<file path="src/rtl/inst_prefetch_queue.sv">
// Instruction prefetch queue: issues sequential fetches, tags responses with their PC and queues them for decode.
// Optional PREFETCH_PERF_EN adds saturating starvation and flush counters.
module inst_prefetch_queue #(
  parameter int          DEPTH    = 4,
  parameter logic [31:0] RESET_PC = 32'h0
) (
  input  logic        clk,
  input  logic        rst_n,
  output logic        imem_req_valid,
  input  logic        imem_req_ready,
  output logic [31:0] imem_addr,
  input  logic        imem_rsp_valid,
  input  logic [31:0] imem_rsp_data,
  output logic        if_valid,
  output logic [31:0] if_inst,
  output logic [31:0] if_pc,
  input  logic        if_ready,
  input  logic        redirect,
  input  logic [31:0] redirect_pc,
  input  logic        fetch_halt
`ifdef PREFETCH_PERF_EN
  ,
  output logic [31:0] perf_starve,
  output logic [15:0] perf_flush
`endif
);

  localparam int CW = $clog2(DEPTH + 1);
  localparam int PW = $clog2(DEPTH);
  localparam logic [CW:0]   DEPTH_W = (CW + 1)'(DEPTH);
  localparam logic [PW-1:0] PTR_ONE = PW'(1);

  logic          r_started;
  logic [31:0]   r_fetchPc;
  logic [CW-1:0] r_count;
  logic [CW-1:0] r_liveOut;
  logic [CW-1:0] r_dropCnt;
  logic [PW-1:0] r_rdPtr;
  logic [PW-1:0] r_wrPtr;
  logic [PW-1:0] r_tagRdPtr;
  logic [PW-1:0] r_tagWrPtr;
  logic [31:0]   r_instMem [DEPTH];
  logic [31:0]   r_pcMem   [DEPTH];
  logic [31:0]   r_tagMem  [DEPTH];

  logic w_creditOk;
  logic w_issue;
  logic w_rspDrop;
  logic w_rspKeep;
  logic w_push;
  logic w_pop;

  // Both the queue slots and the stale-response drain share the DEPTH credit budget.
  assign w_creditOk = (({1'b0, r_count} + {1'b0, r_liveOut}) < DEPTH_W) &&
                      (({1'b0, r_liveOut} + {1'b0, r_dropCnt}) < DEPTH_W);

  assign imem_req_valid = r_started & ~redirect & ~fetch_halt & w_creditOk;
  assign imem_addr      = r_fetchPc;

  assign w_issue   = imem_req_valid & imem_req_ready;
  assign w_rspDrop = imem_rsp_valid & (r_dropCnt != '0);
  assign w_rspKeep = imem_rsp_valid & (r_dropCnt == '0);
  assign w_push    = w_rspKeep & ~redirect;
  assign w_pop     = if_valid & if_ready & ~redirect;

  assign if_valid = (r_count != '0);
  assign if_inst  = if_valid ? r_instMem[r_rdPtr] : 32'h0;
  assign if_pc    = if_valid ? r_pcMem[r_rdPtr]   : 32'h0;

  always_ff @(posedge clk or negedge rst_n) begin
    if (!rst_n) begin
      r_started  <= 1'b0;
      r_fetchPc  <= RESET_PC;
      r_count    <= '0;
      r_liveOut  <= '0;
      r_dropCnt  <= '0;
      r_rdPtr    <= '0;
      r_wrPtr    <= '0;
      r_tagRdPtr <= '0;
      r_tagWrPtr <= '0;
    end else begin
      r_started <= 1'b1;
      if (redirect) begin
        // A response landing this cycle settles against the old counters before the transfer.
        r_fetchPc  <= redirect_pc;
        r_count    <= '0;
        r_rdPtr    <= '0;
        r_wrPtr    <= '0;
        r_tagRdPtr <= '0;
        r_tagWrPtr <= '0;
        r_dropCnt  <= r_dropCnt - CW'(w_rspDrop) + r_liveOut - CW'(w_rspKeep);
        r_liveOut  <= '0;
      end else begin
        if (w_issue) begin
          r_fetchPc  <= r_fetchPc + 32'd1;
          r_tagWrPtr <= r_tagWrPtr + PTR_ONE;
        end
        if (w_push) begin
          r_wrPtr    <= r_wrPtr + PTR_ONE;
          r_tagRdPtr <= r_tagRdPtr + PTR_ONE;
        end
        if (w_pop) begin
          r_rdPtr <= r_rdPtr + PTR_ONE;
        end
        r_count   <= r_count + CW'(w_push) - CW'(w_pop);
        r_liveOut <= r_liveOut + CW'(w_issue) - CW'(w_rspKeep);
        r_dropCnt <= r_dropCnt - CW'(w_rspDrop);
      end
    end
  end

  always_ff @(posedge clk) begin
    if (w_issue) begin
      r_tagMem[r_tagWrPtr] <= r_fetchPc;
    end
    if (w_push) begin
      r_instMem[r_wrPtr] <= imem_rsp_data;
      r_pcMem[r_wrPtr]   <= r_tagMem[r_tagRdPtr];
    end
  end

`ifdef PREFETCH_PERF_EN
  logic [31:0] r_perfStarve;
  logic [15:0] r_perfFlush;

  always_ff @(posedge clk or negedge rst_n) begin
    if (!rst_n) begin
      r_perfStarve <= '0;
      r_perfFlush  <= '0;
    end else begin
      if (!if_valid && !fetch_halt && (r_perfStarve != '1)) begin
        r_perfStarve <= r_perfStarve + 32'd1;
      end
      if (redirect && (r_perfFlush != '1)) begin
        r_perfFlush <= r_perfFlush + 16'd1;
      end
    end
  end

  assign perf_starve = r_perfStarve;
  assign perf_flush  = r_perfFlush;
`endif

endmodule

</file>
<file path="config.mk">
export PLATFORM = ihp-sg13g2
export DESIGN_NAME = inst_prefetch_queue
export DESIGN_NICKNAME = d
export VERILOG_FILES = /design/src/rtl/inst_prefetch_queue.sv
export SDC_FILE = /design/constraint.sdc
export NUM_CORES = 1
export LEC_CHECK = 0
export BUFFER_PORTS_ARGS = -buffer_cell sg13g2_buf_2
export CORE_ASPECT_RATIO = 1.1
export CORE_MARGIN = 20
export CORE_UTILIZATION = 40
export CTS_CLUSTER_SIZE = 8
export DETAILED_ROUTE_END_ITERATION = 10
export GPL_TIMING_DRIVEN = 1
export MAX_ROUTING_LAYER = Metal4
export PLACE_DENSITY = 0.69
export SLEW_MARGIN = 20
export SYNTH_ARGS = -nofsm -noshare
export SYNTH_HDL_FRONTEND = slang
export SYNTH_SLANG_ARGS = --single-unit
</file>
<file path="constraint.sdc">
create_clock -name clk -period 1.3 [get_ports clk]
set_input_delay 0.195 -clock clk [delete_from_list [all_inputs] [get_ports clk]]
set_output_delay 0.195 -clock clk [all_outputs]
set_load 0.03 [all_outputs]
</file>
==> flow_results.xml, run 1 <==
<?xml version="1.0" encoding="UTF-8"?>
<metrics>
  <group name="run_status">
    <metric name="run_status" unit="">complete, but fails checks</metric>
    <metric name="violations" unit="">negative setup slack</metric>
  </group>
  <group name="drt">
    <metric name="drtIter0Drc" unit="">424</metric>
    <metric name="wl_metal2" unit="mm">34.6</metric>
    <metric name="wire_per_inst" unit="um">31.2</metric>
    <metric name="remaining_drc_errors" unit="">0</metric>
    <metric name="detailedRoute.firstPassIterationCount" unit="">4</metric>
    <metric name="ant_nets" unit="">0</metric>
    <metric name="detailroute.wirelength.metal4" unit="mm">1.11</metric>
    <metric name="metal3_wirelength" unit="mm">33.8</metric>
    <metric name="vias_per_cell" unit="">5.84</metric>
    <metric name="routed_wirelength" unit="mm">69.5</metric>
    <metric name="detailroute.via_count" unit="">13000</metric>
  </group>
  <group name="layout">
    <metric name="layout.cells.most_common_list" unit="">dfrbpq_1, mux2_1, tiehi, buf_2, buf_16</metric>
    <metric name="layout_commonest_cell" unit="">dfrbpq_1</metric>
    <metric name="num-nets-final" unit="">2295</metric>
    <metric name="final_layout_size_suffix_gt1_share" unit="%">21.9</metric>
    <metric name="antenna_cells" unit="">0</metric>
    <metric name="area_growth" unit="%">32.6</metric>
    <metric name="fin_cells" unit="">2225</metric>
  </group>
  <group name="synth">
    <metric name="yosys_register_bits" unit="">434</metric>
    <metric name="synth-warning-count" unit="">1</metric>
    <metric name="yosysUniqueCellTypes" unit="">35</metric>
    <metric name="synthDominantAreaCellType" unit="">dfrbpq_1</metric>
    <metric name="post_synth.cell_area_avg" unit="um2">26.1</metric>
    <metric name="syn-cell-area" unit="mm2">0.0375</metric>
    <metric name="yosysSeqAreaShare" unit="%">56.6</metric>
    <metric name="synth.top_cells.by_area" unit="">dfrbpq_1, mux2_1, mux4_1, buf_4, and2_1</metric>
    <metric name="yosys_most_used_dff" unit="">dfrbpq_1</metric>
    <metric name="yosys.area.top_type_share" unit="%">56.6</metric>
    <metric name="syn_inst" unit="">1438</metric>
  </group>
  <group name="clocking">
    <metric name="cts_made_buffers" unit="">64</metric>
    <metric name="cts_hold_buffers" unit="">0</metric>
    <metric name="clockRootBuffer" unit="">buf_16</metric>
    <metric name="clock_sinks" unit="">434</metric>
    <metric name="clk_latency" unit="ps">290</metric>
    <metric name="cts.reportedPaths.clkPinSlew" unit="ps">20</metric>
    <metric name="cts_tree" unit="">built</metric>
    <metric name="ctsHtreeMaxLevel" unit="">3</metric>
    <metric name="clk_buf_depth" unit="">3</metric>
  </group>
  <group name="global_routing">
    <metric name="wire_length_of_the_first_global_routing_pass" unit="mm">105</metric>
    <metric name="number_of_global_route_vias_before_repair" unit="">14400</metric>
    <metric name="globalRoute.totalOverflow" unit="">0</metric>
    <metric name="grt_usage" unit="%">10.2</metric>
    <metric name="grt_max_degree" unit="">9</metric>
    <metric name="grt_antenna_before_repair" unit="">0</metric>
  </group>
  <group name="floorplan">
    <metric name="tapcell.inserted" unit="">0</metric>
    <metric name="io_pins" unit="">169</metric>
    <metric name="floorplan.rows" unit="">84</metric>
    <metric name="die_y" unit="um">361</metric>
    <metric name="core_region_area" unit="mm2">0.0927</metric>
    <metric name="die_x" unit="um">332</metric>
    <metric name="design.die.area" unit="mm2">0.120</metric>
    <metric name="initial_core_util" unit="%">40.5</metric>
  </group>
  <group name="min_path">
    <metric name="min-delay-path-class" unit="">primary input to register</metric>
  </group>
  <group name="sta">
    <metric name="max_fanout_violation_count" unit="">0</metric>
    <metric name="worst_clock_skew" unit="ps">9.59</metric>
    <metric name="fin_worst_hold_slack" unit="ps">71.8</metric>
    <metric name="number_of_hold_slack_violations_in_the_final_timing_report" unit="">0</metric>
    <metric name="grt_setup_unrepaired" unit="">yes</metric>
    <metric name="finalSetupViolCount" unit="">286</metric>
    <metric name="timing.final.crit_period" unit="ps">1470</metric>
    <metric name="min_period_over_period" unit="%">113</metric>
    <metric name="setup_tns_final" unit="ps">-20070</metric>
    <metric name="slew_headroom" unit="%">89.4</metric>
    <metric name="final.setup.worst_slack" unit="ps">-168</metric>
    <metric name="fmax" unit="GHz">0.681</metric>
    <metric name="slew_viol_final" unit="">0</metric>
    <metric name="measured_slew_at_the_worst_slew_check_pin" unit="ps">266</metric>
  </group>
  <group name="setup_path">
    <metric name="startpoint_type" unit="">register</metric>
    <metric name="worst-endpoint-required" unit="ps">1470</metric>
    <metric name="cp-end-kind" unit="">register</metric>
    <metric name="cp_data_arrival_time" unit="ps">1630</metric>
    <metric name="critical_path.max_fanout" unit="">8</metric>
    <metric name="critical-path-max-stage-delay" unit="ps">190</metric>
    <metric name="worstSetupPathType" unit="">register to register</metric>
    <metric name="critical_path.cell_chain" unit="">buf_2, o21ai_1, a21o_1, nand3_1, buf_4, buf_1, nor3_2, buf_8, buf_16, mux2_1</metric>
    <metric name="critical-path-slowest-cell" unit="">dfrbpq_2</metric>
  </group>
  <group name="job">
    <metric name="timing.max_cap.violations" unit="">0</metric>
  </group>
  <group name="placement">
    <metric name="final_weighted_congestion_in_routability_driven_placement" unit="">0.694</metric>
    <metric name="dpl.cell_count" unit="">2103</metric>
    <metric name="worst_case_setup_slack_after_placement" unit="ps">-252</metric>
    <metric name="io_buffer_count" unit="">168</metric>
    <metric name="detailedPlacementHpwl" unit="mm">52.2</metric>
  </group>
  <group name="power_and_ir_drop">
    <metric name="static-leakage-power" unit="nW">3140</metric>
    <metric name="pwr_density_cell" unit="mW/mm2">866</metric>
    <metric name="power.ir.vdd_worst" unit="mV">40.7</metric>
  </group>
</metrics>
-- registers in the layout (all words and copies together), names as in the netlist --
register    cells
r_instMem     128
r_started       1
r_dropCnt       3
r_tagMem      128
r_rdPtr         2
r_pcMem       128
imem_addr      32
r_wrPtr         2
r_tagWrPtr      2
r_count         3
r_liveOut       3
r_tagRdPtr      2
-- metal layers --
layer / track usage (%) / part of all wire [%] / vias up
Metal5: - / 0 / -
Metal4: 0.0458 / 1.6 / 0
Metal3: 13.1 / 49 / 180
Metal2: 16.7 / 50 / 5947
Metal1: - / - / 6863
-- cell families (layout without fill, tap and decap cells) --
| group | Yosys count | in the layout | synth area share, % |
|---|---|---|---|
| AND/OR/NAND/NOR | 244 | 244 | 6.28 |
| multiplexers | 486 | 486 | 28.6 |
| XOR/XNOR | 25 | 25 | 0.967 |
| AO/OA/AOI/OAI | 76 | 76 | 1.98 |
| buffers and inverters | 172 | 575 | 5.53 |
| flip-flops | 434 | 434 | 56.6 |
| other | 1 | 385 | 0.0193 |
-- stage by stage --
| stage | util (%) | power [W] | instance area [um2] |
|---|---|---|---|
| 4_1_cts | 52.2 | 0.0430 | 48400 |
| 6_report | 53.7 | 0.0431 | 49800 |
| 3_3_place_gp | 46.9 | 0.0303 | 43500 |
| 2_1_floorplan | - | 0.0281 | 40800 |
| 3_5_place_dp | 46.9 | 0.0305 | 43500 |
| 5_1_grt | 53.7 | 0.0446 | 49800 |
-- Yosys cell counts, types with 3 or more instances --
cell,count
dfrbpq_1,434
mux2_1,390
mux4_1,96
and2_1,68
buf_4,51
buf_1,50
o21ai_1,40
nand2_1,39
buf_8,26
inv_1,23
buf_2,21
nand3_1,21
nor2_1,21
xnor2_1,18
a21oi_1,16
nand4_1,15
nor4_1,14
a22oi_1,13
nor2b_1,13
nor3_1,9
and3_1,7
or3_1,7
xor2_1,7
nand3b_1,6
nor4_2,5
a221oi_1,4
and4_1,4
nand2b_1,4
nor3_2,4
or2_1,4
a21o_1,3
-- path summary, 6_finish.rpt --
kind | startpoint | to | slack (ps) | cells after the start
setup / recovery | r_count[1]$_DFF_PN0_ | r_tagMem[2][9]$_DFFE_PP_ | -170 | 10
hold / removal | redirect_pc[12] | imem_addr[12]$_DFFE_PN0P_ | 70 | 3
setup reg to reg | r_count[1]$_DFF_PN0_ | r_tagMem[2][9]$_DFFE_PP_ | -170 | 10
hold reg to reg | r_pcMem[3][6]$_DFFE_PP_ | r_pcMem[3][6]$_DFFE_PP_ | 310 | 1
max in group asynchronous | rst_n | imem_addr[0]$_DFFE_PN0P_ | 720 | 3
min in group asynchronous | rst_n | imem_addr[16]$_DFFE_PN0P_ | 290 | 2
-- cell type report --
type                    instances  area [um2]
multi-input cells             831       14400
clock inverters                 1        5.44
tie cells                     385        2790
flip-flops and latches        434       21300
fillers                      4636       42900
repair buffers                485        8170
inverters                      23         136
clock buffers                  66        2990
-- where the power goes --
part	switching, W	total (W)	internal [W]
Sequential	0.000824	0.0221	0.0213
Combinational	0.00388	0.00975	0.00586
Clock	0.00389	0.0113	0.00738
Total	0.00859	0.0431	0.0345
-- worst max-delay path: cells and delay by family (launching register included) --
family                 cells  cell delay [ps]
DFF                        1              190
AOI/OAI and AO/OA          2              290
muxes                      1              150
buffers and inverters      5              510
and+or+nand+nor            2              200
-- timing repair --
item / 4_1_cts / 5_1_grt
setup endpoints to repair: 426 / 465
resized for setup: 181 / 114
endpoints found under the hold margin: 0 / 0
setup buffers: 33 / 30
pin swaps: 42 / 30
No activity file was read; power rests on OpenSTA's default activity.
==> inputs of run 2 (changes only) <==
- ABC_AREA: unset -> 1
==> run 2 against run 1 <==
Net effect:
- the run still ends with negative setup slack unresolved
- die area is essentially flat
- combinational power is 28% higher
- final area increased by 13%
- cell count rose by 50%
- via count grew 46%
- synthesized cell count increased by 68%
- sequential power shrank 3%
- non-clock buffer count rose by 183
- power rose by 4.9%
- register-to-register slack worse by 520 ps
==> flow_results.xml, run 2 <==
<?xml version="1.0" encoding="UTF-8"?>
<metrics>
  <group name="clocking">
    <metric name="clock_sinks" unit="">434</metric>
    <metric name="clk_latency" unit="ps">290</metric>
    <metric name="cts_tree" unit="">built</metric>
    <metric name="cts.reportedPaths.clkPinSlew" unit="ps">30</metric>
    <metric name="ctsHtreeMaxLevel" unit="">3</metric>
    <metric name="clockRootBuffer" unit="">buf_16</metric>
    <metric name="cts_hold_buffers" unit="">0</metric>
    <metric name="clk_buf_depth" unit="">3</metric>
    <metric name="cts_made_buffers" unit="">64</metric>
  </group>
  <group name="setup_path">
    <metric name="critical-path-slowest-cell" unit="">dfrbpq_2</metric>
    <metric name="critical-path-top-cell-by-count" unit="">nor3_2</metric>
    <metric name="reg2reg_to" unit="">imem_addr[28]$_DFFE_PN0P_</metric>
    <metric name="worst-endpoint-required" unit="ps">1470</metric>
    <metric name="regToRegSetupSlack" unit="ps">-680</metric>
    <metric name="cp_data_arrival_time" unit="ps">2160</metric>
    <metric name="r2r_cells" unit="">17</metric>
    <metric name="startpoint_type" unit="">register</metric>
    <metric name="critical_path.cell_chain" unit="">nand2_2, nor3_2, nand4_1, nor3_2, nand4_1, buf_2, nor3_2, nand4_1, nor3_2, nand4_1, buf_2, nor3_2, buf_2, nand2_2, nand2_2, nand3_1, nand2_1</metric>
    <metric name="critical_path.max_fanout" unit="">4</metric>
    <metric name="worstSetupPathType" unit="">register to register</metric>
    <metric name="worstReg2RegStart" unit="">imem_addr[1]$_DFFE_PN0P_</metric>
    <metric name="critical-path-max-stage-delay" unit="ps">180</metric>
    <metric name="cp-end-kind" unit="">register</metric>
  </group>
  <group name="drt">
    <metric name="remaining_drc_errors" unit="">0</metric>
    <metric name="detailedRoute.firstPassIterationCount" unit="">5</metric>
    <metric name="drtIter0Drc" unit="">908</metric>
    <metric name="ant_nets" unit="">0</metric>
    <metric name="wire_per_inst" unit="um">26.0</metric>
    <metric name="detailroute.via_count" unit="">19000</metric>
    <metric name="vias_per_cell" unit="">5.70</metric>
    <metric name="routed_wirelength" unit="mm">86.7</metric>
  </group>
  <group name="run_status">
    <metric name="violations" unit="">negative setup slack</metric>
    <metric name="run_status" unit="">complete, but fails checks</metric>
  </group>
  <group name="synth">
    <metric name="yosysUniqueCellTypes" unit="">29</metric>
    <metric name="yosys_register_bits" unit="">434</metric>
    <metric name="post_synth.cell_area_avg" unit="um2">15.5</metric>
    <metric name="yosysSeqAreaShare" unit="%">56.7</metric>
    <metric name="syn_inst" unit="">2416</metric>
    <metric name="synth-warning-count" unit="">1</metric>
    <metric name="yosys_most_used_dff" unit="">dfrbpq_1</metric>
    <metric name="cell_with_the_most_instances_after_synthesis" unit="">o21ai_1</metric>
    <metric name="syn-cell-area" unit="mm2">0.0375</metric>
    <metric name="ranking_of_synthesized_cells_by_instance_count" unit="">o21ai_1, dfrbpq_1, nand2_1, a21oi_1, inv_1</metric>
    <metric name="synthDominantAreaCellType" unit="">dfrbpq_1</metric>
    <metric name="synth.top_cells.by_area" unit="">dfrbpq_1, o21ai_1, nand2_1, a21oi_1, inv_1</metric>
    <metric name="yosys.area.top_type_share" unit="%">56.7</metric>
  </group>
  <group name="layout">
    <metric name="fillerInstances" unit="">4329</metric>
    <metric name="multi_input_area" unit="mm2">0.0146</metric>
    <metric name="antenna_cells" unit="">0</metric>
    <metric name="num-nets-final" unit="">3408</metric>
    <metric name="fin_cells" unit="">3337</metric>
    <metric name="largest_registers" unit="">r_instMem: 128 flops, r_pcMem: 128 flops, r_tagMem: 128 flops</metric>
    <metric name="sequential_area" unit="mm2">0.0213</metric>
    <metric name="stdcell_area" unit="mm2">0.0565</metric>
    <metric name="layout.cells.most_common_list" unit="">o21ai_1, dfrbpq_1, tiehi, nand2_1, inv_1</metric>
    <metric name="final_layout_size_suffix_gt1_share" unit="%">27.0</metric>
    <metric name="layout_commonest_cell" unit="">o21ai_1</metric>
    <metric name="area_growth" unit="%">50.5</metric>
  </group>
  <group name="placement">
    <metric name="io_buffer_count" unit="">168</metric>
    <metric name="postPlaceCellArea" unit="mm2">0.0455</metric>
    <metric name="detailedPlacementHpwl" unit="mm">60.4</metric>
    <metric name="dpl.cell_count" unit="">3209</metric>
    <metric name="final_weighted_congestion_in_routability_driven_placement" unit="">0.677</metric>
    <metric name="worst_case_setup_slack_after_placement" unit="ps">-669</metric>
  </group>
  <group name="sta">
    <metric name="max_fanout_violation_count" unit="">0</metric>
    <metric name="slew_headroom" unit="%">90.6</metric>
    <metric name="min_period_over_period" unit="%">153</metric>
    <metric name="timing.final.crit_period" unit="ps">1980</metric>
    <metric name="fin_worst_hold_slack" unit="ps">105</metric>
    <metric name="final.setup.worst_slack" unit="ps">-685</metric>
    <metric name="slew_viol_final" unit="">0</metric>
    <metric name="fmax" unit="GHz">0.504</metric>
    <metric name="number_of_hold_slack_violations_in_the_final_timing_report" unit="">0</metric>
    <metric name="worst_clock_skew" unit="ps">7.44</metric>
    <metric name="measured_slew_at_the_worst_slew_check_pin" unit="ps">235</metric>
    <metric name="grt_setup_unrepaired" unit="">yes</metric>
    <metric name="finalSetupViolCount" unit="">359</metric>
  </group>
  <group name="global_routing">
    <metric name="grt_antenna_before_repair" unit="">0</metric>
    <metric name="globalRoute.totalOverflow" unit="">0</metric>
    <metric name="number_of_global_route_vias_before_repair" unit="">19000</metric>
    <metric name="wire_length_of_the_first_global_routing_pass" unit="mm">127</metric>
    <metric name="grt_usage" unit="%">12.0</metric>
    <metric name="grt_max_degree" unit="">9</metric>
  </group>
  <group name="power_and_ir_drop">
    <metric name="pwr_density_cell" unit="mW/mm2">801</metric>
    <metric name="power.ir.vdd_worst" unit="mV">40.2</metric>
    <metric name="static-leakage-power" unit="nW">2840</metric>
    <metric name="design_power_total" unit="W">0.0453</metric>
  </group>
  <group name="floorplan">
    <metric name="initial_core_util" unit="%">40.5</metric>
    <metric name="io_pins" unit="">169</metric>
    <metric name="floorplan.rows" unit="">84</metric>
    <metric name="design.die.area" unit="mm2">0.120</metric>
    <metric name="die_y" unit="um">361</metric>
    <metric name="core_region_area" unit="mm2">0.0925</metric>
    <metric name="tapcell.inserted" unit="">0</metric>
    <metric name="die_x" unit="um">332</metric>
  </group>
  <group name="job">
    <metric name="timing.max_cap.violations" unit="">0</metric>
  </group>
  <group name="min_path">
    <metric name="min-delay-start" unit="">redirect_pc[6]</metric>
    <metric name="timing.hold.worst_endpoint" unit="">imem_addr[6]$_DFFE_PN0P_</metric>
    <metric name="hold_depth" unit="">3</metric>
    <metric name="min-delay-path-class" unit="">primary input to register</metric>
  </group>
</metrics>
run 2: cell count changes after synthesis, moves of 26 or more:
cell	delta
buf_1	+127
inv_1	+229
a21oi_1	+292
mux2_1	-389
o21ai_1	+470
nand2b_1	+63
mux4_1	-96
nor2_1	+62
nand2_1	+363
buf_4	-35
nand3_1	+36
and2_1	-65
buf_8	-26
run 2: how the worst max path moves through the flow:
stage / start / end / slack (ps) / cells after the start
final: imem_addr[1]$_DFFE_PN0P_ / imem_addr[28]$_DFFE_PN0P_ / -680 / 17
after global routing: imem_addr[1]$_DFFE_PN0P_ / imem_addr[31]$_DFFE_PN0P_ / -840 / 17
after CTS: imem_addr[1]$_DFFE_PN0P_ / imem_addr[28]$_DFFE_PN0P_ / -670 / 17
after detailed placement: imem_addr[1]$_DFFE_PN0P_ / imem_addr[30]$_DFFE_PN0P_ / -670 / 16
after global placement: imem_addr[1]$_DFFE_PN0P_ / imem_addr[29]$_DFFE_PN0P_ / -660 / 17
after floorplan: imem_addr[0]$_DFFE_PN0P_ / imem_addr[31]$_DFFE_PN0P_ / -880 / 19
run 2: final cells by class:
class / instances / share of cell area, %
tie cells: 385 / 4.95
multi-input cells: 1525 / 25.9
inverters: 259 / 2.60
repair buffers: 668 / 23.6
flip-flops and latches: 434 / 37.7
clock buffers: 66 / 5.30
run 2: layer usage:
| layer | routed length, um | track usage (%) | vias up | share of wire (%) |
|---|---|---|---|---|
| Metal4 | 2920 | 0.0352 | 0 | 3.4 |
| Metal5 | 0 | - | - | 0 |
| Metal2 | 46100 | 20.9 | 8768 | 53 |
| Metal3 | 37700 | 14.3 | 499 | 44 |
| Metal1 | - | - | 9756 | - |
run 2: per-stage QoR:
step | setup TNS (ps) | util, %
3_3_place_gp | -61900 | 49.1
5_1_grt | -86660 | 61.0
6_report | -44220 | 61.0
3_5_place_dp | -79060 | 49.1
4_1_cts | -36310 | 57.2
2_1_floorplan | -18050 | -
run 2: worst max-delay path, delay by kind of cell, from the launching register on:
family / cells / cell delay [ps]
and+or+nand+nor: 14 / 1330
buffers and inverters: 3 / 350
DFF: 1 / 180
run 2: logic make-up after synthesis:
family	after synthesis	share of synthesized area, %
buffers and inverters	456	8.03
xor gates and xnor gates	23	0.890
other	1	0.0194
AOI/OAI and AO/OA	851	20.8
and+or+nand+nor	650	13.6
muxes	1	0.0484
DFF	434	56.7
run 2: timing repair:
item | in CTS | in global routing
endpoints found under the setup margin | 471 | 491
resized for setup | 508 | 378
pin swaps | 68 | 100
setup buffers | 44 | 50
cloned | 0 | 0
run 2: power by group:
| part | total, W | internal (W) | switching [W] |
|---|---|---|---|
| clock | 0.0113 | 0.00737 | 0.00397 |
| combinational | 0.0125 | 0.00637 | 0.00614 |
| sequential | 0.0214 | 0.0207 | 0.000708 |
==> inputs of run 3 (changes only) <==
- SKIP_LAST_GASP: unset -> 1
==> run 3 against run 2 <==
Net effect:
- the flow still finishes with violations (negative setup slack)
- wire length rose by 2.1%
- worst hold slack barely moved
- sequential cell count did not move
- final area rose by 1.7%
- core utilization rose by 1.0 points
- highest routed layer unchanged
==> flow_results.xml, run 3 (synthesis gave the netlist of run 2 again) <==
<?xml version="1.0" encoding="UTF-8"?>
<metrics>
  <group name="setup_path">
    <metric name="worstSetupPathType" unit="">register to register</metric>
    <metric name="cp_data_arrival_time" unit="ps">2160</metric>
    <metric name="critical_path.cell_chain" unit="">nand2_2, nor3_2, nand4_1, nor3_2, nand4_1, buf_2, nor3_2, nand4_1, nor3_2, nand4_1, buf_2, nor3_2, buf_2, nand2_2, nand2_2, nand3_1, nand2_1</metric>
    <metric name="critical-path-max-stage-delay" unit="ps">180</metric>
    <metric name="worst-endpoint-required" unit="ps">1470</metric>
    <metric name="r2r_cells" unit="">17</metric>
    <metric name="timing.critical_path.buf_inv" unit="">3</metric>
    <metric name="cp-end-kind" unit="">register</metric>
    <metric name="path_depth" unit="">17</metric>
    <metric name="startpoint_type" unit="">register</metric>
    <metric name="critical_path.max_fanout" unit="">4</metric>
    <metric name="cp_top_family" unit="">simple AND/OR/NAND/NOR gates</metric>
    <metric name="critical-path-slowest-cell" unit="">dfrbpq_2</metric>
    <metric name="critical-path-top-cell-by-count" unit="">nor3_2</metric>
  </group>
  <group name="min_path">
    <metric name="hold_depth" unit="">3</metric>
    <metric name="min-delay-path-class" unit="">primary input to register</metric>
  </group>
  <group name="layout">
    <metric name="num-nets-final" unit="">3407</metric>
    <metric name="area_growth" unit="%">53.1</metric>
    <metric name="sequential_area" unit="mm2">0.0213</metric>
    <metric name="layout_commonest_cell" unit="">o21ai_1</metric>
    <metric name="antenna_cells" unit="">0</metric>
    <metric name="largest_registers" unit="">r_instMem: 128 flops, r_pcMem: 128 flops, r_tagMem: 128 flops</metric>
    <metric name="multi_input_area" unit="mm2">0.0146</metric>
    <metric name="fillerInstances" unit="">4220</metric>
    <metric name="layout.cells.most_common_list" unit="">o21ai_1, dfrbpq_1, tiehi, nand2_1, inv_1</metric>
    <metric name="final_layout_size_suffix_gt1_share" unit="%">27.6</metric>
  </group>
  <group name="drt">
    <metric name="detailroute.via_count" unit="">19100</metric>
    <metric name="wire_per_inst" unit="um">26.5</metric>
    <metric name="routed_wirelength" unit="mm">88.5</metric>
    <metric name="ant_nets" unit="">0</metric>
    <metric name="detailedRoute.firstPassIterationCount" unit="">5</metric>
    <metric name="vias_per_cell" unit="">5.72</metric>
    <metric name="drtIter0Drc" unit="">870</metric>
    <metric name="remaining_drc_errors" unit="">0</metric>
  </group>
  <group name="clocking">
    <metric name="clk_latency" unit="ps">300</metric>
    <metric name="clockRootBuffer" unit="">buf_16</metric>
    <metric name="cts_hold_buffers" unit="">0</metric>
    <metric name="clock_sinks" unit="">434</metric>
    <metric name="ctsHtreeMaxLevel" unit="">3</metric>
    <metric name="clk_buf_depth" unit="">3</metric>
    <metric name="cts_tree" unit="">built</metric>
    <metric name="cts.reportedPaths.clkPinSlew" unit="ps">30</metric>
    <metric name="cts_made_buffers" unit="">64</metric>
  </group>
  <group name="sta">
    <metric name="measured_slew_at_the_worst_slew_check_pin" unit="ps">226</metric>
    <metric name="grt_setup_unrepaired" unit="">yes</metric>
    <metric name="fin_worst_hold_slack" unit="ps">105</metric>
    <metric name="min_period_over_period" unit="%">153</metric>
    <metric name="slew_headroom" unit="%">91.0</metric>
    <metric name="number_of_hold_slack_violations_in_the_final_timing_report" unit="">0</metric>
    <metric name="timing.final.crit_period" unit="ps">1990</metric>
    <metric name="worst_clock_skew" unit="ps">10.0</metric>
    <metric name="finalSetupViolCount" unit="">387</metric>
    <metric name="max_fanout_violation_count" unit="">0</metric>
    <metric name="fmax" unit="GHz">0.503</metric>
    <metric name="final.setup.worst_slack" unit="ps">-689</metric>
    <metric name="slew_viol_final" unit="">0</metric>
  </group>
  <group name="placement">
    <metric name="detailedPlacementHpwl" unit="mm">60.4</metric>
    <metric name="worst_case_setup_slack_after_placement" unit="ps">-669</metric>
    <metric name="io_buffer_count" unit="">168</metric>
    <metric name="final_weighted_congestion_in_routability_driven_placement" unit="">0.677</metric>
  </group>
  <group name="power_and_ir_drop">
    <metric name="power.ir.vdd_worst" unit="mV">34.8</metric>
    <metric name="pwr_density_cell" unit="mW/mm2">792</metric>
    <metric name="static-leakage-power" unit="nW">2810</metric>
    <metric name="design_power_total" unit="W">0.0455</metric>
  </group>
  <group name="global_routing">
    <metric name="globalRoute.totalOverflow" unit="">0</metric>
    <metric name="grt_usage" unit="%">11.9</metric>
    <metric name="wire_length_of_the_first_global_routing_pass" unit="mm">127</metric>
    <metric name="number_of_global_route_vias_before_repair" unit="">19000</metric>
    <metric name="grt_max_degree" unit="">9</metric>
    <metric name="grt_antenna_before_repair" unit="">0</metric>
  </group>
  <group name="floorplan">
    <metric name="core_region_area" unit="mm2">0.0925</metric>
    <metric name="floorplan.rows" unit="">84</metric>
    <metric name="die_x" unit="um">332</metric>
    <metric name="io_pins" unit="">169</metric>
    <metric name="design.die.area" unit="mm2">0.120</metric>
    <metric name="die_y" unit="um">361</metric>
    <metric name="tapcell.inserted" unit="">0</metric>
    <metric name="initial_core_util" unit="%">40.5</metric>
  </group>
  <group name="run_status">
    <metric name="run_status" unit="">complete, but fails checks</metric>
    <metric name="violations" unit="">negative setup slack</metric>
  </group>
  <group name="job">
    <metric name="timing.max_cap.violations" unit="">0</metric>
  </group>
</metrics>
## run 3: cell types whose count changed in the layout (fill, tap and decap cells not counted), sizes merged
cell  delta
buf      -1
## run 3: metrics by stage
| stage | util (%) | cells | TNS [ps] | instance area (um2) |
|---|---|---|---|---|
| floorplan | - | 2800 | -18050 | 40900 |
| global placement | 49.1 | 3207 | -61900 | 45400 |
| detailed placement | 49.1 | 3209 | -79060 | 45500 |
| CTS | 57.0 | 3309 | -36460 | 52800 |
| global route | 62.1 | 3336 | -89830 | 57400 |
| finish | 62.1 | 3336 | -45600 | 57400 |
## run 3: report_power, final
group | total, W | switching, W | internal, W
clock | 0.0114 | 0.00400 | 0.00737
sequential | 0.0214 | 0.000725 | 0.0207
combinational | 0.0127 | 0.00621 | 0.00647
total | 0.0455 | 0.0109 | 0.0345
## run 3: path summary, 6_finish.rpt
kind                                             end  slack, ps                       from
max                        imem_addr[28]$_DFFE_PN0P_       -690   imem_addr[1]$_DFFE_PN0P_
min                         imem_addr[6]$_DFFE_PN0P_        100             redirect_pc[6]
max reg2reg                imem_addr[28]$_DFFE_PN0P_       -690   imem_addr[1]$_DFFE_PN0P_
min reg2reg                r_instMem[2][9]$_DFFE_PP_        280  r_instMem[2][9]$_DFFE_PP_
max in group asynchronous     r_rdPtr[0]$_DFFE_PN0P_        780                      rst_n
min in group asynchronous  imem_addr[28]$_DFFE_PN0P_        170                      rst_n
## run 3: metal layers
layer | routed length (um) | global-route usage, %
Metal2 | 47600 | 20.9
Metal3 | 37800 | 14.3
Metal4 | 3050 | 0.0352
Metal5 | 0 | -
## run 3: worst register-to-register path, delay by kind of cell (launching register included)
family | cells | stage delay (ps)
buffers and inverters | 3 | 350
AND/OR/NAND/NOR | 14 | 1320
flip-flops | 1 | 180
## run 3: timing repair
item,CTS,global route
setup buffers,44,51
pin swaps,67,125
resized for setup,493,469
endpoints found under the setup margin,471,491
## run 3: final cells by class
type / count / share of cell area [%]
flip-flops and latches: 434 / 37.0
inverters: 259 / 2.57
tie cells: 385 / 4.87
multi-input cells: 1525 / 25.5
clock buffers: 66 / 5.21
repair buffers: 667 / 24.8
